<file path="src/rtl/hc595_chain_driver.sv">
// hc595_chain_driver: serialises a parallel word into a daisy chain of 74HC595s.
//   clk      in   system clock, rising edge
//   reset_n  in   asynchronous active-low reset
//   data     in   word to shift out, captured at frame start
//   start    in   frame request, honoured only while idle
//   busy     out  high while a frame is shifting or latching
//   done     out  one-clk pulse as RCLK falls at frame end
//   srclk    out  595 shift clock
//   rclk     out  595 storage (latch) clock
//   dio      out  595 serial data
//   oe_n     out  595 output enable, held high until the first frame is latched
module hc595_chain_driver #(
    parameter int CLK_FREQ     = 50_000_000,
    parameter int SRCLK_FREQ   = 12_500_000,
    parameter int NUM_BYTES    = 2,
    parameter bit MSB_FIRST    = 1'b1,
    parameter bit AUTO_REFRESH = 1'b0
) (
    input  logic                   clk,
    input  logic                   reset_n,
    input  logic [8*NUM_BYTES-1:0] data,
    input  logic                   start,
    output logic                   busy,
    output logic                   done,
    output logic                   srclk,
    output logic                   rclk,
    output logic                   dio,
    output logic                   oe_n
);
    localparam int HALF_DIV = CLK_FREQ / (2 * SRCLK_FREQ);
    localparam int BITS     = 8 * NUM_BYTES;
    localparam int DW       = HALF_DIV > 1 ? $clog2(HALF_DIV) : 1;
    localparam int CW       = $clog2(BITS);

    if (HALF_DIV < 1) begin : g_bad_half_div
        $error("hc595_chain_driver: CLK_FREQ/(2*SRCLK_FREQ) must be >= 1");
    end
    if (NUM_BYTES < 1 || NUM_BYTES > 16) begin : g_bad_num_bytes
        $error("hc595_chain_driver: NUM_BYTES must be 1..16");
    end

    typedef enum logic [1:0] {IDLE, SHIFT_LO, SHIFT_HI, LATCH} state_t;

    state_t          state_q, state_d;
    logic [DW-1:0]   div_q, div_d;
    logic [CW-1:0]   cnt_q, cnt_d;
    logic [BITS-1:0] shadow_q, shadow_d;
    logic            busy_q, busy_d, done_q, done_d, srclk_q, srclk_d;
    logic            rclk_q, rclk_d, oe_n_q, oe_n_d;
    logic            tick, go, last, adv;

    assign tick = state_q != IDLE && div_q == DW'(HALF_DIV - 1);
    assign go   = state_q == IDLE && (start || AUTO_REFRESH);
    assign last = cnt_q == CW'(BITS - 1);
    assign adv  = tick && state_q == SHIFT_HI && !last;

    always_ff @(posedge clk or negedge reset_n) begin
        if (!reset_n) begin
            state_q  <= IDLE;
            div_q    <= '0;
            cnt_q    <= '0;
            shadow_q <= '0;
            busy_q   <= 1'b0;
            done_q   <= 1'b0;
            srclk_q  <= 1'b0;
            rclk_q   <= 1'b0;
            oe_n_q   <= 1'b1;
        end else begin
            state_q  <= state_d;
            div_q    <= div_d;
            cnt_q    <= cnt_d;
            shadow_q <= shadow_d;
            busy_q   <= busy_d;
            done_q   <= done_d;
            srclk_q  <= srclk_d;
            rclk_q   <= rclk_d;
            oe_n_q   <= oe_n_d;
        end
    end

    always_comb begin
        state_d = go ? SHIFT_LO
                : !tick ? state_q
                : state_q == SHIFT_LO ? SHIFT_HI
                : state_q == SHIFT_HI ? (last ? LATCH : SHIFT_LO)
                : IDLE;
    end

    // Pin outputs are registered from the next state so they change cleanly on clk.
    // The serial bit is always the head of the shadow register, which only moves
    // as SRCLK falls, so dio is stable across every SRCLK rise.
    always_comb begin
        div_d    = (state_q == IDLE || tick) ? '0 : div_q + 1'b1;
        cnt_d    = go ? '0 : adv ? cnt_q + 1'b1 : cnt_q;
        shadow_d = go ? data : adv ? (MSB_FIRST ? shadow_q << 1 : shadow_q >> 1) : shadow_q;
        busy_d   = state_d != IDLE;
        srclk_d  = state_d == SHIFT_HI;
        rclk_d   = state_d == LATCH;
        done_d   = state_q == LATCH && tick;
        oe_n_d   = done_d ? 1'b0 : oe_n_q;
    end

    assign busy  = busy_q;
    assign done  = done_q;
    assign srclk = srclk_q;
    assign rclk  = rclk_q;
    assign dio   = MSB_FIRST ? shadow_q[BITS-1] : shadow_q[0];
    assign oe_n  = oe_n_q;
endmodule

</file>
<file path="config.mk">
export PLATFORM = ihp-sg13g2
export DESIGN_NAME = hc595_chain_driver
export DESIGN_NICKNAME = d
export VERILOG_FILES = /design/src/rtl/hc595_chain_driver.sv
export SDC_FILE = /design/constraint.sdc
export NUM_CORES = 1
export LEC_CHECK = 0
export BUFFER_PORTS_ARGS = -buffer_cell sg13g2_buf_1
export CAP_MARGIN = 20
export CORE_MARGIN = 25
export CORE_UTILIZATION = 49
export DETAILED_ROUTE_END_ITERATION = 7
export PLACE_DENSITY = 0.86
export SETUP_SLACK_MARGIN = 0.1
export SYNTH_ARGS = -nofsm -noshare
export SYNTH_HDL_FRONTEND = slang
export SYNTH_SLANG_ARGS = --single-unit
</file>
<file path="constraint.sdc">
create_clock -name clk -period 0.98 [get_ports clk]
set_clock_uncertainty 0.05 [all_clocks]
set_input_delay 0.245 -clock clk [delete_from_list [all_inputs] [get_ports clk]]
set_output_delay 0.245 -clock clk [all_outputs]
set_load 0.02 [all_outputs]
</file>
==> metrics.txt, run 1 <==
# TYPE chip_impl_metric gauge
chip_impl_info{name="crit_type",value="register to register"} 1
chip_impl_metric{name="total_of_buffers_placed_on_input_and_output_ports",unit=""} 24
chip_impl_info{name="setup_repair_after_global_routing_missed_its_margin",value="yes"} 1
chip_impl_metric{name="worst_slack",unit="ps"} -29.2
chip_impl_metric{name="ctsLongestPathBuffers",unit=""} 2
chip_impl_metric{name="crit_path_max_fanout",unit=""} 7
chip_impl_info{name="final_common_cell",value="sg13g2_buf_1"} 1
chip_impl_metric{name="syn_nets",unit=""} 160
chip_impl_metric{name="all_layer_global_routing_usage",unit=""} 0.0464
chip_impl_metric{name="fmax",unit="MHz"} 991
chip_impl_metric{name="drive_above_1_share",unit=""} 0.313
chip_impl_metric{name="effective_utilization_at_floorplan",unit=""} 0.510
chip_impl_metric{name="synthesis.area",unit="um2"} 2400
chip_impl_metric{name="die_h",unit="um"} 120
chip_impl_metric{name="slew_headroom",unit=""} 0.903
chip_impl_metric{name="tightest_slew",unit="ps"} 244
chip_impl_metric{name="power_density",unit="nW/um2"} 1310
chip_impl_metric{name="critical_path_buf_inv_count",unit=""} 1
chip_impl_metric{name="yosysWarningCount",unit=""} 1
chip_impl_info{name="hold_path_class",value="primary input to register"} 1
chip_impl_metric{name="hold_viol_final",unit=""} 0
chip_impl_metric{name="num-nets-final",unit=""} 216
chip_impl_info{name="critical_path.slowest_cell",value="sg13g2_dfrbpq_2"} 1
chip_impl_metric{name="num_io_pins",unit=""} 25
chip_impl_metric{name="postRouteWirelength",unit="um"} 4770
chip_impl_metric{name="number_of_global_route_vias_before_repair",unit=""} 1123
chip_impl_metric{name="cts_max_level",unit=""} 2
chip_impl_info{name="endpoint_kind",value="register"} 1
chip_impl_metric{name="worst_ir_drop_vdd",unit="V"} 0.00990
chip_impl_metric{name="syn_to_final_growth",unit="%"} 24.0
chip_impl_metric{name="drt-wirelength-per-cell",unit="um"} 24.5
chip_impl_metric{name="max_cap_violations",unit=""} 0
chip_impl_metric{name="tap_cells",unit=""} 0
chip_impl_metric{name="critPathArrivalTime",unit="ps"} 1040
chip_impl_metric{name="grt_overflow",unit=""} 0
chip_impl_metric{name="fanout_violations",unit=""} 0
chip_impl_metric{name="report.final.slew_viol_count",unit=""} 0
chip_impl_info{name="clk_root_buffer_cell",value="sg13g2_buf_2"} 1
chip_impl_metric{name="detail_route.first_pass.iterations",unit=""} 4
chip_impl_metric{name="cp.required",unit="ps"} 1010
chip_impl_metric{name="number_of_antenna_violations_at_the_first_check_in_global_routing",unit=""} 0
chip_impl_metric{name="num_vias",unit=""} 1184
chip_impl_metric{name="route.antenna.remaining_nets",unit=""} 0
chip_impl_metric{name="syn_inst",unit=""} 141
chip_impl_metric{name="avgSynthCellArea",unit="um2"} 17.0
chip_impl_info{name="crit_family",value="simple AND/OR/NAND/NOR gates"} 1
chip_impl_metric{name="max_stage_delay",unit="ps"} 220
chip_impl_metric{name="dpl.hpwl",unit="um"} 3420
chip_impl_metric{name="detail_route.drc_violations",unit=""} 0
chip_impl_metric{name="drt-initial-drc-count",unit=""} 100
chip_impl_metric{name="cts_hold_buffers",unit=""} 0
chip_impl_metric{name="grt_max_degree",unit=""} 9
chip_impl_metric{name="coreArea",unit="um2"} 4700
chip_impl_info{name="cts_tree",value="built"} 1
chip_impl_metric{name="core.rowCount",unit=""} 18
chip_impl_metric{name="clk_transition_reported_paths",unit="ps"} 80
chip_impl_metric{name="grt_pass1_wl",unit="um"} 7190
chip_impl_metric{name="die_area",unit="um2"} 14400
chip_impl_metric{name="dp_worst_setup_slack",unit="ps"} -28.4
chip_impl_info{name="dominantRegCellSynth",value="sg13g2_dfrbpq_1"} 1
chip_impl_metric{name="cts_buffer_count",unit=""} 5
chip_impl_metric{name="cellLeakagePower",unit="nW"} 128
chip_impl_metric{name="die-width",unit="um"} 120
chip_impl_metric{name="min_period_over_period",unit=""} 1.03
chip_impl_metric{name="tritoncts_num_sinks",unit=""} 28
chip_impl_metric{name="finalWorstPathRequiredPeriod",unit="ps"} 1010
chip_impl_metric{name="setup_violations",unit=""} 9
chip_impl_metric{name="viasPerCell",unit=""} 6.07
chip_impl_info{name="mostFrequentLayoutCells",value="sg13g2_buf_1, sg13g2_dfrbpq_1, sg13g2_nand2_2, sg13g2_inv_1, sg13g2_buf_2"} 1
chip_impl_info{name="startpoint_types",value="register"} 1
chip_impl_metric{name="clk_latency",unit="ps"} 210
chip_impl_metric{name="antenna-diode-count",unit=""} 0
chip_impl_metric{name="netlist-cell-type-count",unit=""} 24
chip_impl_info{name="worstPathCellList",value="nand4_1 -> nand3b_1 -> buf_4 -> nand3_1 -> o21ai_1"} 1
chip_impl_metric{name="setup_tns",unit="ps"} -113
chip_impl_metric{name="last_weighted_congestion_value_of_the_routability_driven_placer",unit=""} 0.506
chip_impl_info{name="violations_in_the_final_reports",value="negative setup slack"} 1
chip_impl_metric{name="synth_sequential_area_ratio",unit=""} 0.572
chip_impl_info{name="status",value="finished, violations left"} 1
chip_impl_metric{name="synth-seq-cells",unit=""} 28
## Yosys cell counts, drive strengths merged (2+ instances only)
master   n  area share
a21oi   16       0.061
a22oi   15       0.068
and2     4       0.015
buf      9       0.054
dfrbpq  28        0.57
inv     18       0.041
nand2   22       0.070
nand2b   2      0.0076
nand3b   2       0.011
nor2     7       0.021
nor2b    2      0.0076
nor3     3       0.014
o21ai    7       0.026
## cell type report
cell class / count / area, um2
fillers: 237 / 1730
flip-flops and latches: 28 / 1380
multi-input cells: 86 / 893
repair buffers: 58 / 553
inverters: 18 / 98.0
clock buffers: 5 / 45.4
## through the flow
step	utilization	power [W]	instances	hold WS (ps)	cell area, um2
after CTS	0.598	0.00368	189	143	2810
after global routing	0.632	0.00407	195	138	2970
after detailed placement	0.560	0.00327	173	237	2630
final	0.632	0.00388	195	150	2970
after floorplan	-	0.00303	141	218	2410
after global placement	0.560	0.00320	173	230	2630
## metal layers
layer,GRT usage,routed length [um],part of all wire,vias up
Metal5,0,0,0,-
Metal3,0.0623,1880,0.39,60
Metal4,0.00133,349,0.073,0
Metal2,0.130,2540,0.53,520
Metal1,-,-,-,604
## what timing repair did
item | 4_1_cts | 5_1_grt
resized for setup | 18 | 30
endpoints found under the setup margin | 20 | 25
pin swaps | 10 | 30
setup buffers | 11 | 6
## path summary, 6_finish.rpt
path                                end  slack (ps)         start  depth (start not counted)
min in group asynchronous   shadow_q[9]         360       reset_n                          1
setup reg to reg            shadow_q[0]         -30      cnt_q[2]                          5
max in group asynchronous   shadow_q[7]         400       reset_n                          2
hold reg to reg            shadow_q[12]         250  shadow_q[12]                          2
hold / removal             shadow_q[12]         150      data[12]                          3
setup / recovery            shadow_q[0]         -30      cnt_q[2]                          5
## flip-flops by register name (all words and copies together) (netlist names)
name,flops
cnt_q,4
done,1
div_q,1
busy,1
rclk,1
oe_n,1
state_q,2
shadow_q,16
srclk,1
## cell families (layout without fill, tap and decap cells)
kind of cell	count (synthesis)	after routing	share of synthesized area
buf+inv	27	81	0.0946
mux	1	1	0.00757
simple gates	46	46	0.165
flops	28	28	0.572
compound gates	39	39	0.161
## worst min-delay path, delay by kind of cell
| kind | cells | cell delay, ps |
|---|---|---|
| AOI/OAI and AO/OA | 1 | 50 |
| buffers and inverters | 2 | 80 |
## where the power goes
group / internal [W] / total [W] / switching, W
clock network: 0.000103 / 0.000324 / 0.000221
registers: 0.00218 / 0.00240 / 0.000220
logic: 0.000550 / 0.00116 / 0.000606
Note: power is estimated with default switching activity, not from simulation.
==> run 2: changes to the inputs <==
--- a/config.mk
+++ b/config.mk
@@ -8,9 +8,9 @@
 export BUFFER_PORTS_ARGS = -buffer_cell sg13g2_buf_1
 export CAP_MARGIN = 20
 export CORE_MARGIN = 25
-export CORE_UTILIZATION = 49
+export CORE_UTILIZATION = 55
 export DETAILED_ROUTE_END_ITERATION = 7
-export PLACE_DENSITY = 0.86
+export PLACE_DENSITY = 0.91
 export SETUP_SLACK_MARGIN = 0.1
 export SYNTH_ARGS = -nofsm -noshare
 export SYNTH_HDL_FRONTEND = slang
==> constraint.sdc (replaced) <==
create_clock -name clk -period 1.1 [get_ports clk]
set_clock_uncertainty 0.05 [all_clocks]
set_input_delay 0.275 -clock clk [delete_from_list [all_inputs] [get_ports clk]]
set_output_delay 0.275 -clock clk [all_outputs]
set_load 0.02 [all_outputs]
==> run 2 against run 1 <==
Against the previous run:
- the run now ends clean
- die area fell by 6.4%
- clock power fell by 10%
- register-to-register slack improved by 140 ps
- sequential power fell by 12%
- critical path depth rose by 1
- total power fell by 12%
- setup slack improved by 140 ps
- count of clock-buffer cells in the layout did not move
- critical path type unchanged
- largest cell class unchanged
- highest routed layer is now Metal5
==> metrics.txt, run 2 (synthesis gave the netlist of run 1 again) <==
# TYPE chip_impl_metric gauge
chip_impl_info{name="timing.hold.worst_endpoint",value="shadow_q[0]"} 1
chip_impl_metric{name="all_layer_global_routing_usage",unit=""} 0.0472
chip_impl_metric{name="die_h",unit="um"} 116
chip_impl_info{name="rr_endpoint",value="cnt_q[1]"} 1
chip_impl_info{name="cts_tree",value="built"} 1
chip_impl_info{name="clk_root_buffer_cell",value="sg13g2_buf_2"} 1
chip_impl_info{name="mostFrequentLayoutCells",value="sg13g2_buf_1, sg13g2_dfrbpq_1, sg13g2_nand2_1, sg13g2_inv_1, sg13g2_a22oi_1"} 1
chip_impl_metric{name="setup_tns",unit="ps"} 0
chip_impl_metric{name="rr_worst_depth",unit=""} 6
chip_impl_metric{name="drt-wirelength-per-cell",unit="um"} 26.2
chip_impl_metric{name="global_route.usage.metal4",unit=""} 0
chip_impl_metric{name="min_period_over_period",unit=""} 0.900
chip_impl_metric{name="number_of_antenna_violations_at_the_first_check_in_global_routing",unit=""} 0
chip_impl_metric{name="clk_latency",unit="ps"} 210
chip_impl_metric{name="fillCellCount",unit=""} 189
chip_impl_metric{name="rrSetupSlack",unit="ps"} 110
chip_impl_metric{name="number_of_global_route_vias_before_repair",unit=""} 1103
chip_impl_metric{name="critPathArrivalTime",unit="ps"} 1040
chip_impl_metric{name="dpl.hpwl",unit="um"} 3600
chip_impl_metric{name="last_weighted_congestion_value_of_the_routability_driven_placer",unit=""} 0.479
chip_impl_metric{name="hold_depth",unit=""} 3
chip_impl_metric{name="detail_route.drc_violations",unit=""} 0
chip_impl_metric{name="cp.required",unit="ps"} 1150
chip_impl_metric{name="finalWorstPathRequiredPeriod",unit="ps"} 990
chip_impl_metric{name="critical_path_buf_inv_count",unit=""} 2
chip_impl_metric{name="die_area",unit="um2"} 13500
chip_impl_metric{name="antenna-diode-count",unit=""} 0
chip_impl_metric{name="hold_viol_final",unit=""} 0
chip_impl_metric{name="grt_overflow",unit=""} 0
chip_impl_metric{name="cellLeakagePower",unit="nW"} 101
chip_impl_metric{name="drt-initial-drc-count",unit=""} 144
chip_impl_metric{name="postRouteWirelength",unit="um"} 5180
chip_impl_metric{name="largest_reg_flops",unit=""} 16
chip_impl_info{name="crit_family",value="simple AND/OR/NAND/NOR gates"} 1
chip_impl_metric{name="crit_path_max_fanout",unit=""} 4
chip_impl_info{name="reg2reg_from",value="cnt_q[1]"} 1
chip_impl_info{name="startpoint_types",value="register"} 1
chip_impl_info{name="status",value="completed"} 1
chip_impl_metric{name="core.rowCount",unit=""} 17
chip_impl_metric{name="worst_ir_drop_vdd",unit="V"} 0.0104
chip_impl_metric{name="cts_hold_buffers",unit=""} 0
chip_impl_metric{name="die-width",unit="um"} 116
chip_impl_metric{name="use_metal2",unit=""} 0.138
chip_impl_metric{name="setup_violations",unit=""} 0
chip_impl_metric{name="grt_pass1_wl",unit="um"} 7160
chip_impl_metric{name="cts_buffer_count",unit=""} 5
chip_impl_metric{name="route.antenna.remaining_nets",unit=""} 0
chip_impl_metric{name="ctsLongestPathBuffers",unit=""} 2
chip_impl_metric{name="max_cap_violations",unit=""} 0
chip_impl_metric{name="syn_to_final_growth",unit="%"} 20.9
chip_impl_metric{name="grtUsagemetal3",unit=""} 0.0603
chip_impl_metric{name="drive_above_1_share",unit=""} 0.177
chip_impl_metric{name="grt_max_degree",unit=""} 9
chip_impl_metric{name="detail_route.first_pass.iterations",unit=""} 4
chip_impl_info{name="final_common_cell",value="sg13g2_buf_1"} 1
chip_impl_info{name="reg.largest.list",value="shadow_q (16), cnt_q (4), state_q (2)"} 1
chip_impl_info{name="largest_register",value="shadow_q"} 1
chip_impl_metric{name="num_vias",unit=""} 1247
chip_impl_info{name="setup_repair_after_global_routing_missed_its_margin",value="no"} 1
chip_impl_metric{name="total_of_buffers_placed_on_input_and_output_ports",unit=""} 24
chip_impl_metric{name="fanout_violations",unit=""} 0
chip_impl_info{name="critical_path.slowest_cell",value="sg13g2_dfrbpq_2"} 1
chip_impl_info{name="hold_start",value="data[0]"} 1
chip_impl_info{name="worstPathCellList",value="and4_2 -> nor3_2 -> buf_8 -> buf_2 -> nand2_2 -> mux2_1"} 1
chip_impl_metric{name="tap_cells",unit=""} 0
chip_impl_info{name="hold_path_class",value="primary input to register"} 1
chip_impl_metric{name="slew_headroom",unit=""} 0.910
chip_impl_metric{name="tritoncts_num_sinks",unit=""} 28
chip_impl_metric{name="power_density",unit="nW/um2"} 1180
chip_impl_metric{name="coreArea",unit="um2"} 4190
chip_impl_metric{name="max_stage_delay",unit="ps"} 230
chip_impl_metric{name="fmax",unit="MHz"} 1010
chip_impl_metric{name="num-nets-final",unit=""} 219
chip_impl_metric{name="report.final.slew_viol_count",unit=""} 0
chip_impl_metric{name="total_power",unit="W"} 0.00343
chip_impl_info{name="crit_type",value="register to register"} 1
chip_impl_info{name="endpoint_kind",value="register"} 1
chip_impl_metric{name="effective_utilization_at_floorplan",unit=""} 0.572
chip_impl_metric{name="tightest_slew",unit="ps"} 226
chip_impl_metric{name="viasPerCell",unit=""} 6.30
chip_impl_metric{name="num_io_pins",unit=""} 25
chip_impl_metric{name="cts_max_level",unit=""} 2
chip_impl_info{name="grt-busiest-layer",value="Metal2"} 1
chip_impl_metric{name="clk_transition_reported_paths",unit="ps"} 80
-- run 2: cell types whose count changed in the layout (fill, tap and decap cells not counted), sizes merged --
cell,change
buf,+3
-- run 2: what timing repair did --
| item | CTS | global route |
|---|---|---|
| setup buffers | 4 | 11 |
| resized for setup | 5 | 20 |
| gates cloned | 0 | 0 |
| setup endpoints to repair | 16 | 18 |
| pin swaps | 2 | 11 |
-- run 2: worst max path at each step --
stage,slack (ps),cells past startpoint,to,start
2_1_floorplan,150,5,shadow_q[10],div_q
3_3_place_gp,100,5,shadow_q[10],state_q[1]
3_5_place_dp,20,5,shadow_q[5],cnt_q[2]
4_1_cts,90,5,shadow_q[14],cnt_q[2]
5_1_grt,60,6,state_q[1],cnt_q[2]
6_report,110,6,cnt_q[1],cnt_q[1]
-- run 2: stage by stage --
stage               instance area (um2)  hold slack (ps)  std cells   util  setup WS (ps)
floorplan                          2400              218        141      -            150
global placement                   2630              229        178  0.626           99.0
detailed placement                 2630              236        178  0.626           18.8
CTS                                2720              175        187  0.647           87.8
global route                       2900              169        198  0.691           55.9
finish                             2900              176        198  0.691            110
-- run 2: final cells by class --
type	count	area (um2)	share of cell area
clock buffers	5	45.4	0.0156
inverters	18	98.0	0.0338
multi-input cells	86	833	0.287
flip-flops and latches	28	1380	0.477
repair buffers	61	539	0.186
-- run 2: layer usage --
metal   wire (um)  share of wire
Metal5          1        0.00019
Metal4        470          0.091
Metal3       1930           0.37
Metal2       2780           0.54
-- run 2: worst register-to-register path, stage by stage (launching register included) --
cell             delay [ps]
sg13g2_dfrbpq_2         230
sg13g2_and4_2           200
sg13g2_nor3_2            50
sg13g2_buf_8             80
sg13g2_buf_2             90
sg13g2_nand2_2           40
sg13g2_mux2_1           150
-- run 2: power by group --
part / internal [W] / total, W / switching [W]
Clock: 0.0000918 / 0.000291 / 0.000199
Combinational: 0.000445 / 0.00103 / 0.000583
Sequential: 0.00194 / 0.00211 / 0.000170
==> run 3: changes to the inputs <==
--- a/config.mk
+++ b/config.mk
@@ -8,9 +8,9 @@
 export BUFFER_PORTS_ARGS = -buffer_cell sg13g2_buf_1
 export CAP_MARGIN = 20
 export CORE_MARGIN = 25
-export CORE_UTILIZATION = 55
+export CORE_UTILIZATION = 59
 export DETAILED_ROUTE_END_ITERATION = 7
-export PLACE_DENSITY = 0.91
+export PLACE_DENSITY = 0.95
 export SETUP_SLACK_MARGIN = 0.1
 export SYNTH_ARGS = -nofsm -noshare
 export SYNTH_HDL_FRONTEND = slang
==> constraint.sdc (replaced) <==
create_clock -name clk -period 1.25 [get_ports clk]
set_clock_uncertainty 0.05 [all_clocks]
set_input_delay 0.3125 -clock clk [delete_from_list [all_inputs] [get_ports clk]]
set_output_delay 0.3125 -clock clk [all_outputs]
set_load 0.02 [all_outputs]
==> run 3 against run 2 <==
Against the previous run:
- total power down 19%
- critical endpoint is now shadow_q[7]
- routed wire length down 19%
- sequential power down 12%
- critical path depth down 1
==> metrics.txt, run 3 (synthesis gave the netlist of run 1 again) <==
# TYPE chip_impl_metric gauge
chip_impl_metric{name="crit_path_max_fanout",unit=""} 8
chip_impl_metric{name="num_io_pins",unit=""} 25
chip_impl_metric{name="detail_route.drc_violations",unit=""} 0
chip_impl_metric{name="dp_worst_setup_slack",unit="ps"} 122
chip_impl_metric{name="tightest_slew",unit="ps"} 215
chip_impl_metric{name="clk_latency",unit="ps"} 200
chip_impl_metric{name="hold_viol_final",unit=""} 0
chip_impl_metric{name="post-place-cells",unit=""} 172
chip_impl_info{name="endpoint_kind",value="register"} 1
chip_impl_metric{name="num_vias",unit=""} 1135
chip_impl_metric{name="drt-wirelength-per-cell",unit="um"} 23.2
chip_impl_metric{name="all_layer_global_routing_usage",unit=""} 0.0475
chip_impl_metric{name="p_sw_frac",unit=""} 0.261
chip_impl_metric{name="worst_ir_drop_vdd",unit="V"} 0.00991
chip_impl_metric{name="viasPerCell",unit=""} 6.27
chip_impl_info{name="clk_root_buffer_cell",value="sg13g2_buf_2"} 1
chip_impl_metric{name="setup_violations",unit=""} 0
chip_impl_metric{name="fmax",unit="MHz"} 913
chip_impl_metric{name="dpl.hpwl",unit="um"} 3330
chip_impl_info{name="reg.largest.list",value="shadow_q (16), cnt_q (4), state_q (2)"} 1
chip_impl_metric{name="tap_cells",unit=""} 0
chip_impl_metric{name="postRouteWirelength",unit="um"} 4200
chip_impl_metric{name="report.final.slew_viol_count",unit=""} 0
chip_impl_metric{name="route.antenna.remaining_nets",unit=""} 0
chip_impl_metric{name="cts_max_level",unit=""} 2
chip_impl_metric{name="fin_hold_ws",unit="ps"} 213
chip_impl_metric{name="setup_tns",unit="ps"} 0
chip_impl_metric{name="num-nets-final",unit=""} 202
chip_impl_metric{name="coreArea",unit="um2"} 3800
chip_impl_metric{name="intPower",unit="W"} 0.00206
chip_impl_metric{name="final_cells",unit=""} 181
chip_impl_metric{name="cts_buffer_count",unit=""} 5
chip_impl_metric{name="last_weighted_congestion_value_of_the_routability_driven_placer",unit=""} 0.500
chip_impl_metric{name="fanout_violations",unit=""} 0
chip_impl_metric{name="total_of_buffers_placed_on_input_and_output_ports",unit=""} 24
chip_impl_metric{name="share_seq_of_total_power",unit=""} 0.668
chip_impl_info{name="setup_repair_after_global_routing_missed_its_margin",value="no"} 1
chip_impl_metric{name="grt_max_degree",unit=""} 9
chip_impl_metric{name="grt_pass1_wl",unit="um"} 6670
chip_impl_metric{name="metal4_length",unit="um"} 214
chip_impl_metric{name="net-switching-power",unit="W"} 0.000727
chip_impl_metric{name="slew_headroom",unit=""} 0.914
chip_impl_metric{name="ctsLongestPathBuffers",unit=""} 2
chip_impl_metric{name="grt_overflow",unit=""} 0
chip_impl_metric{name="worst_slack",unit="ps"} 155
chip_impl_metric{name="number_of_global_route_vias_before_repair",unit=""} 1074
chip_impl_metric{name="drt-initial-drc-count",unit=""} 90
chip_impl_metric{name="critPathArrivalTime",unit="ps"} 1120
chip_impl_metric{name="tritoncts_num_sinks",unit=""} 28
chip_impl_metric{name="power_density",unit="nW/um2"} 1050
chip_impl_metric{name="finalWorstPathRequiredPeriod",unit="ps"} 1100
chip_impl_metric{name="detail_route.first_pass.iterations",unit=""} 4
chip_impl_info{name="largest_register",value="shadow_q"} 1
chip_impl_metric{name="share_clk_of_total_power",unit=""} 0.090
chip_impl_metric{name="die_h",unit="um"} 114
chip_impl_info{name="hold_path_class",value="primary input to register"} 1
chip_impl_metric{name="die-width",unit="um"} 114
chip_impl_metric{name="cp.required",unit="ps"} 1280
chip_impl_metric{name="cts_hold_buffers",unit=""} 0
chip_impl_metric{name="number_of_antenna_violations_at_the_first_check_in_global_routing",unit=""} 0
chip_impl_metric{name="core.rowCount",unit=""} 16
chip_impl_metric{name="syn_to_final_growth",unit="%"} 10.4
chip_impl_metric{name="pwr-share-comb",unit=""} 0.242
chip_impl_metric{name="max_cap_violations",unit=""} 0
chip_impl_info{name="final_common_cell",value="sg13g2_buf_1"} 1
chip_impl_metric{name="total_metal3_wirelength_after_detailed_routing",unit="um"} 1790
chip_impl_info{name="status",value="completed"} 1
chip_impl_metric{name="cellLeakagePower",unit="nW"} 86.3
chip_impl_metric{name="largest_reg_flops",unit=""} 16
chip_impl_metric{name="antenna-diode-count",unit=""} 0
chip_impl_metric{name="min_period_over_period",unit=""} 0.876
chip_impl_info{name="cts_tree",value="built"} 1
chip_impl_metric{name="clk_transition_reported_paths",unit="ps"} 80
chip_impl_metric{name="drt-metal2-wl",unit="um"} 2200
chip_impl_info{name="mostFrequentLayoutCells",value="sg13g2_buf_1, sg13g2_dfrbpq_1, sg13g2_nand2_1, sg13g2_inv_1, sg13g2_a21oi_1"} 1
chip_impl_info{name="crit_type",value="register to register"} 1
chip_impl_metric{name="die_area",unit="um2"} 12900
chip_impl_metric{name="effective_utilization_at_floorplan",unit=""} 0.631
chip_impl_info{name="startpoint_types",value="register"} 1
chip_impl_metric{name="drive_above_1_share",unit=""} 0.0884
## run 3: cell types whose count changed in the layout (fill, tap and decap cells not counted)
cell | before | now
sg13g2_buf_1 | 49 | 40
sg13g2_dfrbpq_1 | 21 | 27
sg13g2_dfrbpq_2 | 7 | 1
sg13g2_a21oi_1 | 11 | 16
sg13g2_a21oi_2 | 5 | 0
sg13g2_buf_8 | 4 | 0
sg13g2_buf_4 | 3 | 0
sg13g2_buf_2 | 10 | 9
## run 3: power groups by stage
| stage | combinational (W) | sequential (W) | clock [W] |
|---|---|---|---|
| floorplan | 0.000518 | 0.00185 | 0 |
| global placement | 0.000602 | 0.00186 | 0 |
| detailed placement | 0.000645 | 0.00188 | 0 |
| CTS | 0.000648 | 0.00185 | 0.000256 |
| global route | 0.000761 | 0.00189 | 0.000292 |
| finish | 0.000675 | 0.00186 | 0.000252 |
## run 3: repair_timing
action	CTS	global route
setup buffers	0	4
gates resized for setup	0	6
endpoints found under the setup margin	0	16
## run 3: worst paths after layout
check,slack (ps),endpoint,cells past startpoint,startpoint
worst max register to register,150,shadow_q[7],5,div_q
worst min-delay path,210,shadow_q[11],3,data[11]
worst min register to register,260,shadow_q[1],2,shadow_q[1]
min in group asynchronous,330,shadow_q[1],1,reset_n
max in group asynchronous,530,oe_n,2,reset_n
worst max-delay path,150,shadow_q[7],5,div_q
## run 3: critical path: stages, from the launching register on
cell and delay, ps:
sg13g2_dfrbpq_1 280, sg13g2_nand2_2 100, sg13g2_nor3_2 180, sg13g2_buf_1 160, sg13g2_a21oi_1 90, sg13g2_a22oi_1 100
## run 3: metal layers
metal | vias up | track usage | share of wire
Metal3 | 59 | 0.0702 | 0.43
Metal2 | 500 | 0.127 | 0.52
Metal1 | 576 | - | -
Metal4 | 0 | 0 | 0.051
Metal5 | - | 0 | 0
## run 3: final cells by class
cell class / instances / area (um2)
clock buffer: 5 / 45.4
multi-input combinational: 86 / 806
sequential: 28 / 1370
inverter: 18 / 98.0
fill: 177 / 1150
timing repair buffer: 44 / 327
## run 3: stage by stage
step                utilization  instance area [um2]  total power (W)
floorplan                     -                 2400          0.00237
global placement          0.674                 2560          0.00246
detailed placement        0.674                 2560          0.00252
CTS                       0.686                 2610          0.00275
global route              0.697                 2650          0.00294
finish                    0.697                 2650          0.00279
